$ cat src/rtl/load_extend_unit.sv
// Load-data lane extractor and sign/zero extender with a two-stage valid/ready pipeline.
// S1 captures the addressed lane right-aligned; S2 extends it to the full datapath width.
module load_extend_unit #(
    parameter  int DATA_WIDTH = 32,
    localparam int OFFW       = $clog2(DATA_WIDTH / 8)
) (
    input  logic                  clk,
    input  logic                  rst_n,
    input  logic                  in_valid,
    output logic                  in_ready,
    input  logic [DATA_WIDTH-1:0] in_data,
    input  logic [OFFW-1:0]       in_offset,
    input  logic [1:0]            in_size,
    input  logic                  in_unsigned,
    output logic                  out_valid,
    input  logic                  out_ready,
    output logic [DATA_WIDTH-1:0] out_data,
    output logic                  out_err,
    input  logic                  err_clr,
    output logic                  err_sticky
);

    // Access size in bits (8, 16, 32 or 64).
    function automatic int size_bits(input logic [1:0] size);
        return int'(32'd8 << size);
    endfunction

    function automatic logic size_legal(input logic [1:0] size);
        return size_bits(size) <= DATA_WIDTH;
    endfunction

    // Low offset bits that must be zero for a naturally aligned access.
    function automatic logic [OFFW-1:0] align_mask(input logic [1:0] size);
        logic [OFFW-1:0] m;
        case (size)
            2'd0:    m = OFFW'(3'd0);
            2'd1:    m = OFFW'(3'd1);
            2'd2:    m = OFFW'(3'd3);
            2'd3:    m = OFFW'(3'd7);
            default: m = OFFW'(3'd0);
        endcase
        return m;
    endfunction

    function automatic logic [DATA_WIDTH-1:0] lane_mask(input logic [1:0] size);
        logic [DATA_WIDTH-1:0] m;
        int                    bits;
        bits = size_bits(size);
        m    = '0;
        for (int i = 0; i < DATA_WIDTH; i++) begin
            m[i] = (i < bits);
        end
        return m;
    endfunction

    // Replicate the field MSB (or zero) above the field; full-width fields pass unchanged.
    function automatic logic [DATA_WIDTH-1:0] extend(
        input logic [DATA_WIDTH-1:0] field,
        input logic [1:0]            size,
        input logic                  uns
    );
        logic [DATA_WIDTH-1:0] r;
        logic                  msb;
        int                    bits;
        bits = size_bits(size);
        msb  = 1'b0;
        r    = '0;
        for (int i = 0; i < DATA_WIDTH; i++) begin
            if (i == bits - 1) begin
                msb = field[i];
            end else begin
                msb = msb;
            end
        end
        for (int i = 0; i < DATA_WIDTH; i++) begin
            if (i < bits) begin
                r[i] = field[i];
            end else begin
                r[i] = uns ? 1'b0 : msb;
            end
        end
        return r;
    endfunction

    logic                  s1_valid_q,  s1_valid_d;
    logic [DATA_WIDTH-1:0] s1_field_q,  s1_field_d;
    logic [1:0]            s1_size_q,   s1_size_d;
    logic                  s1_uns_q,    s1_uns_d;
    logic                  s1_err_q,    s1_err_d;
    logic                  out_valid_q, out_valid_d;
    logic [DATA_WIDTH-1:0] out_data_q,  out_data_d;
    logic                  out_err_q,   out_err_d;
    logic                  sticky_q,    sticky_d;

    logic                  s2_free_s;
    logic                  s1_adv_s;
    logic                  in_fire_s;
    logic                  out_fire_s;
    logic                  req_err_s;
    logic [DATA_WIDTH-1:0] shifted_s;

    // Handshake and pipeline-advance decode.
    always_comb begin
        s2_free_s  = !out_valid_q || out_ready;
        s1_adv_s   = s1_valid_q && s2_free_s;
        in_ready   = rst_n && (!s1_valid_q || s2_free_s);
        in_fire_s  = in_valid && in_ready;
        out_fire_s = out_valid_q && out_ready;
        req_err_s  = (|(in_offset & align_mask(in_size))) || !size_legal(in_size);
        shifted_s  = in_data >> {in_offset, 3'b000};
    end

    // S1 next state: capture the right-aligned lane, zeroed for errored requests.
    always_comb begin
        s1_valid_d = s1_valid_q;
        s1_field_d = s1_field_q;
        s1_size_d  = s1_size_q;
        s1_uns_d   = s1_uns_q;
        s1_err_d   = s1_err_q;
        if (in_fire_s) begin
            s1_valid_d = 1'b1;
            s1_size_d  = in_size;
            s1_uns_d   = in_unsigned;
            s1_err_d   = req_err_s;
            if (req_err_s) begin
                s1_field_d = '0;
            end else begin
                s1_field_d = shifted_s & lane_mask(in_size);
            end
        end else if (s1_adv_s) begin
            s1_valid_d = 1'b0;
        end else begin
            s1_valid_d = s1_valid_q;
        end
    end

    // S2 next state: load the extended result when S1 advances, otherwise hold.
    always_comb begin
        out_valid_d = out_valid_q;
        out_data_d  = out_data_q;
        out_err_d   = out_err_q;
        if (s1_adv_s) begin
            out_valid_d = 1'b1;
            out_err_d   = s1_err_q;
            if (s1_err_q) begin
                out_data_d = '0;
            end else begin
                out_data_d = extend(s1_field_q, s1_size_q, s1_uns_q);
            end
        end else if (out_fire_s) begin
            out_valid_d = 1'b0;
        end else begin
            out_valid_d = out_valid_q;
        end
    end

    // Sticky error flag: a handed-off error takes priority over a clear.
    always_comb begin
        sticky_d = sticky_q;
        if (out_fire_s && out_err_q) begin
            sticky_d = 1'b1;
        end else if (err_clr) begin
            sticky_d = 1'b0;
        end else begin
            sticky_d = sticky_q;
        end
    end

    // State registers with synchronous active-low reset.
    always_ff @(posedge clk) begin
        if (!rst_n) begin
            s1_valid_q  <= 1'b0;
            s1_field_q  <= '0;
            s1_size_q   <= 2'd0;
            s1_uns_q    <= 1'b0;
            s1_err_q    <= 1'b0;
            out_valid_q <= 1'b0;
            out_data_q  <= '0;
            out_err_q   <= 1'b0;
            sticky_q    <= 1'b0;
        end else begin
            s1_valid_q  <= s1_valid_d;
            s1_field_q  <= s1_field_d;
            s1_size_q   <= s1_size_d;
            s1_uns_q    <= s1_uns_d;
            s1_err_q    <= s1_err_d;
            out_valid_q <= out_valid_d;
            out_data_q  <= out_data_d;
            out_err_q   <= out_err_d;
            sticky_q    <= sticky_d;
        end
    end

    assign out_valid  = out_valid_q;
    assign out_data   = out_data_q;
    assign out_err    = out_err_q;
    assign err_sticky = sticky_q;

endmodule

$ cat config.mk
export PLATFORM = asap7
export DESIGN_NAME = load_extend_unit
export DESIGN_NICKNAME = d
export VERILOG_FILES = /design/src/rtl/load_extend_unit.sv
export SDC_FILE = /design/constraint.sdc
export NUM_CORES = 1
export LEC_CHECK = 0
export BUFFER_PORTS_ARGS = -buffer_cell BUFx2_ASAP7_75t_R
export CAP_MARGIN = 40
export CORE_MARGIN = 1.5
export CORE_UTILIZATION = 45
export CORNER = WC
export CTS_CLUSTER_DIAMETER = 40
export CTS_CLUSTER_SIZE = 20
export DETAILED_ROUTE_END_ITERATION = 6
export PLACE_DENSITY = 0.76
export SYNTH_ARGS = -nofsm -noshare
export SYNTH_HDL_FRONTEND = slang
export SYNTH_SLANG_ARGS = --single-unit
$ cat constraint.sdc
# times in ps, capacitances in fF
create_clock -name clk -period 385 [get_ports clk]
set_clock_uncertainty 5 [all_clocks]
set_input_delay 57.75 -clock clk [delete_from_list [all_inputs] [get_ports clk]]
set_output_delay 57.75 -clock clk [all_outputs]
set_load 1 [all_outputs]
# --- Word level (Yosys, flattened, before mapping) ---
# Cells that the tools add are included.
classes:
  add_sub_neg: 1
  n_lt_le_gt_ge: 65
  n_eq_ne: 34
  reduce_logical: 18
  div: 0
  mux: 74
  shift: 3
  n_bitwise: 2
  mul: 0
ops:
  columns: ["op", "n"]
  rows:
  - ["6-bit by 32-bit less-than comparator with 1-bit output, first input constant", 32]
  - ["6-bit by 32-bit == test with 1-bit output, first input constant", 16]
  - ["5-bit by 32-bit less-than comparator with 1-bit output, first input constant", 16]
  - ["5-bit by 32-bit == test with 1-bit output, first input constant", 8]
  - ["4-bit by 32-bit less-than comparator with 1-bit output, first input constant", 8]
  - ["4-bit by 32-bit == test with 1-bit output, first input constant", 4]
  - ["3-bit by 32-bit less-than comparator with 1-bit output, first input constant", 4]
  - ["1-bit 2-to-1 mux", 71]
  - ["3-bit by 32-bit == test with 1-bit output, first input constant", 2]
  - ["1-bit by 32-bit less-than comparator with 1-bit output, first input constant", 2]
  - ["2-bit by 32-bit less-than comparator with 1-bit output, first input constant", 2]
  - ["32-bit 2-to-1 mux", 2]
  - ["4-bit by 2-bit << shifter with 32-bit output, first input constant", 2]
  - ["32-bit AND", 1]
  - ["2-bit by 32-bit == test with 1-bit output, first input constant", 1]
  - ["32-bit by 7-bit <= comparator with 1-bit output, second input constant", 1]
  - ["32-bit logical NOT", 1]
  - ["32-bit by 5-bit right shift with 32-bit output", 1]
  - ["32-bit by 2-bit subtractor with 32-bit output, second input constant", 1]
  - ["2-bit case mux with 3 select lines", 1]
  - ["2-bit nonzero test", 3]
  - ["1-bit logical AND", 5]
  - ["2-bit == test, second input constant", 2]
  - ["2-bit OR reduction", 2]
  - ["5 further kinds", 9]
word_totals:
  word_cells: 206
  romBits: 0
  regBits: 72
  out_inout_bits: 36
  inputBits: 42
  mem_bits_rw: 0
  latch_bits: 0
  n_memories: 0

# --- Depth between registers and ports, before layout ---
depth:
  ltp_word: 38
  depth_mapped: 7
  depth_no_buf: 4

# --- Least setup slack after synthesis ---
# OpenSTA, ideal clock, no wires.
synth_timing:
  path_kind: "flip-flop to flip-flop"
  startpoint: "reg out_valid_q (netlist: out_valid)"
  endpoint: "reg out_data_q[16] (netlist: out_data[16])"
  setup_ps: 29.9
  period_less_slack_ps: 368.0
  slack_ps: 17.0
  arrival_ps: 333.2
  required_time_ps: 350.1
  stages_incl_launch_ff: 8
  path_buffers: 3
  path_cell_list: "DFFHQNx1 -> NOR2x2 -> OR2x2 -> BUFx6f -> OR3x1 -> BUFx6f -> BUFx6f -> OAI22x1"
synth_between:
  elab_chain_len: 3
synth_lines:
  columns: ["item", "line_no", "rtl"]
  rows:
  - ["start: declaration", "90", "logic out_valid_q, out_valid_d;"]
  - ["start signal: assignment", "187", "out_valid_q <= out_valid_d;"]
  - ["1-bit logical NOT", "104", "s2_free_s = !out_valid_q || out_ready;"]
  - ["1-bit logical OR", "104", null]
  - ["1-bit logical AND", "105", "s1_adv_s = s1_valid_q && s2_free_s;"]
  - ["end signal: assignment", "188", "out_data_q <= out_data_d;"]
  - ["end: declaration", "91", "logic [DATA_WIDTH-1:0] out_data_q, out_data_d;"]
# Every way passes these cells.
# A chain may end at the register's enable or synchronous reset.

# --- Worst setup path after layout ---
layout_timing:
  startpoint: "reg out_valid_q (netlist: out_valid)"
  endpoint: "reg s1_err_q"
layout_between:
  elab_chain_len: 5
layout_lines:
  columns: ["item", "line_no", "rtl"]
  rows:
  - ["1-bit logical NOT", "104", null]
  - ["1-bit logical OR", "104", null]
  - ["1-bit logical OR", "106", "in_ready = rst_n && (!s1_valid_q || s2_free_s);"]
  - ["1-bit logical AND", "106", null]
  - ["1-bit logical AND", "107", "in_fire_s = in_valid && in_ready;"]
  - ["end signal: assignment", "186", "s1_err_q <= s1_err_d;"]
  - ["end: declaration", "89", "logic s1_err_q, s1_err_d;"]
# Every way passes these cells.

==> metrics.cfg <==
[run_status]
status = complete, no violations

[critical_path]
startpoint = out_valid$_SDFFE_PN0P_
slowest_delay_ps = 98
path_delay_family = compound AO/OA/AOI/OAI gates
r2r_end = s1_err_q$_SDFFE_PN0P_
endpoint_kind = flop
path_max_fanout = 14
start_kind = flop
required_ps = 449
worst_path_max_delay_cell = DFFHQNx1
r2r-start = out_valid$_SDFFE_PN0P_
path_depth = 5
r2r_cells = 5
path_class = reg2reg
cp_cell_sequence = OA31x2, NAND2x2, AOI21x1, BUFx2, AOI211x1
crit_buf_inv = 1
cp_data_arrival_time_ps = 430
r2r_slack_ps = 19

[sta]
setup_viol = 0
hold_violations = 0
slew_violations = 0
rsz0062_at_grt = false
tns_ps = 0
worstMarginPinSlew_ps = 150
fin_crit_ps = 366
max_clock_freq_mhz = 2730
slew_headroom_pct = 53.1
period_share_pct = 95.1

[global_route]
overflow = 0
grt_first_pass_wirelength_um = 1600
grt_max_degree = 59
grt_pass1_vias = 3397
track_usage_pct = 6.71

[die]
start_util_pct = 46.7
fp.dieW_um = 13.6
fp.dieArea_um2 = 185
std_cell_rows = 38
coreArea_um2 = 108
dieHeight_um = 13.6
ios = 78

[drt]
drc = 0
drt-pass1-iter-count = 4
postRouteAntennaNets = 0
routedWlPerCell_um = 1.86
drt_iter0_markers = 109
wl_m4_um = 92
wl_m3_um = 469
vias = 3544
routed_via_density = 6.55
drt-total-wl_um = 1010
m2Wirelength_um = 378

[clocking]
cts_buffers = 9
cts_buffer_depth = 2
clk_pin_slew_ps = 48
htreeDepth = 3
cts_tree = done
cts_root_buf = BUFx2
clk_latency_ps = 93
clock_sinks = 72

[finish]
nNetsFinal = 504
multi_input_area_um2 = 22.1
n_antenna_cell = 0
area_growth_pct = 14.8
final.fill_count = 554
seqCellArea_um2 = 21.0
instances_no_fill = 541
drive_above_1_share_pct = 52.0

[worst_hold_path]
hold_start = out_ready
min_path_type = in2reg
hold_path_depth = 3
whs_endpoint = out_valid$_SDFFE_PN0P_

[logic_synthesis]
post-synth-top-count-cell = INVx1
synth_area_um2 = 50.5
async_flop_share_pct = 0
syn_area_per_cell_um2 = 0.129
ys_warn_count = 1
synth_cells = 392
ys_ff_latch = 72
synth_top_area_share_pct = 41.6
yosysTopAreaCell = DFFHQNx1
syn_nets = 434
synth_commonest_cells = INVx1, DFFHQNx1, OA21x2, AND2x2, BUFx2
synth_cell_types = 27
synth_flop_cell = DFFHQNx1
synth.area.top_cells = DFFHQNx1, OA21x2, INVx1
ys_seq_area_share_pct = 41.6

[placed_design]
dp.cells = 506
dp_hpwl_um = 785
port_buffers = 77
gp_congestion = 0.575

[power]
p_per_area_nw_per_um2 = 5650
power.leakage_nw = 751
ir_drop_mv = 2.04

[run]
max_cap_violations = 0

==> placed cells by master, fill, tap and decap left out <==
cell type  count
INVx3          1
DFFHQNx1      72
BUFx3          2
NAND2x1        2
BUFx6f         2
NOR3x2         1
OA21x2        51
OA31x2         1
AND2x2        37
INVx1         76
OA211x2        8
OAI22x1       16
OR2x2          1
NOR2x1         1
AND3x1        11
AO33x2         8
NOR2x2         1
AO21x1        13
AO211x2        9
NAND2x2        2
AOI211x1       1
OR3x1          3
AO32x1        25
BUFx2        115
BUFx10         1
BUFx4f         1
AOI21x1        2
BUFx5          1
AND4x1         1
==> layer usage <==
metal	vias up	share of wire, %	GRT usage [%]
M1	1450	-	-
M2	1838	38	14.5
M4	58	9.2	2.39
M7	-	0	0
M5	0	6.4	2.91
M3	198	47	13.0
M6	0	0	0
==> metrics by stage <==
stage	hold slack [ps]	total power (W)	setup WS [ps]	instance area (um2)	utilization (%)
6_report	12.0	0.000328	19.0	58.0	53.6
5_1_grt	1.33	0.000337	5.42	58.0	53.6
4_1_cts	9.26	0.000328	9.20	57.8	53.5
3_5_place_dp	71.8	0.000242	6.94	55.1	51.0
3_3_place_gp	71.7	0.000241	10.7	55.1	51.0
2_1_floorplan	61.2	0.000232	17.0	50.5	-
==> kinds of logic after synthesis <==
kind of cell / count (synthesis) / synth area share [%]
flops: 72 / 41.6
compound gates: 134 / 32.5
simple gates: 60 / 10.9
buf+inv: 126 / 15.0
==> where the power goes <==
group | switching (W) | internal, W
Sequential | 0.00000241 | 0.000180
Clock | 0.0000538 | 0.0000364
Combinational | 0.0000275 | 0.0000267
Total | 0.0000837 | 0.000243
==> cell type report <==
type	count	share of cell area, %
Inverter	77	5.86
Clock buffer	14	2.06
Sequential cell	72	36.2
Timing Repair Buffer	108	14.0
Tap cell	76	3.82
Multi-Input combinational cell	194	38.1
==> worst max path at each step <==
stage,to
finish,s1_err_q$_SDFFE_PN0P_
CTS,s1_size_q[0]$_SDFFE_PN0P_
detailed placement,s1_field_q[23]$_SDFFE_PN0P_
global placement,s1_field_q[18]$_SDFFE_PN0P_
global route,s1_err_q$_SDFFE_PN0P_
floorplan,out_data[16]$_SDFFE_PN0P_
==> flip-flops by register name, summed over array words and instances, names as in the netlist <==
name / cells
out_data: 32
s1_field_q: 32
s1_size_q: 2
err_sticky: 1
out_err: 1
out_valid: 1
s1_err_q: 1
s1_uns_q: 1
s1_valid_q: 1
==> tightest hold or removal path, delay by kind of cell <==
| kind | cells | cell delay, ps |
|---|---|---|
| AND/OR/NAND/NOR | 1 | 17 |
| buffers and inverters | 1 | 26 |
| AO/OA/AOI/OAI | 1 | 36 |
==> what timing repair did <==
item,in CTS,in global routing
setup buffers,0,2
resized for setup,1,0
cloned,0,0
hold endpoints to repair,19,0
endpoints found under the setup margin,14,9
hold buffers,19,0
No activity file was read; power rests on OpenSTA's default activity.
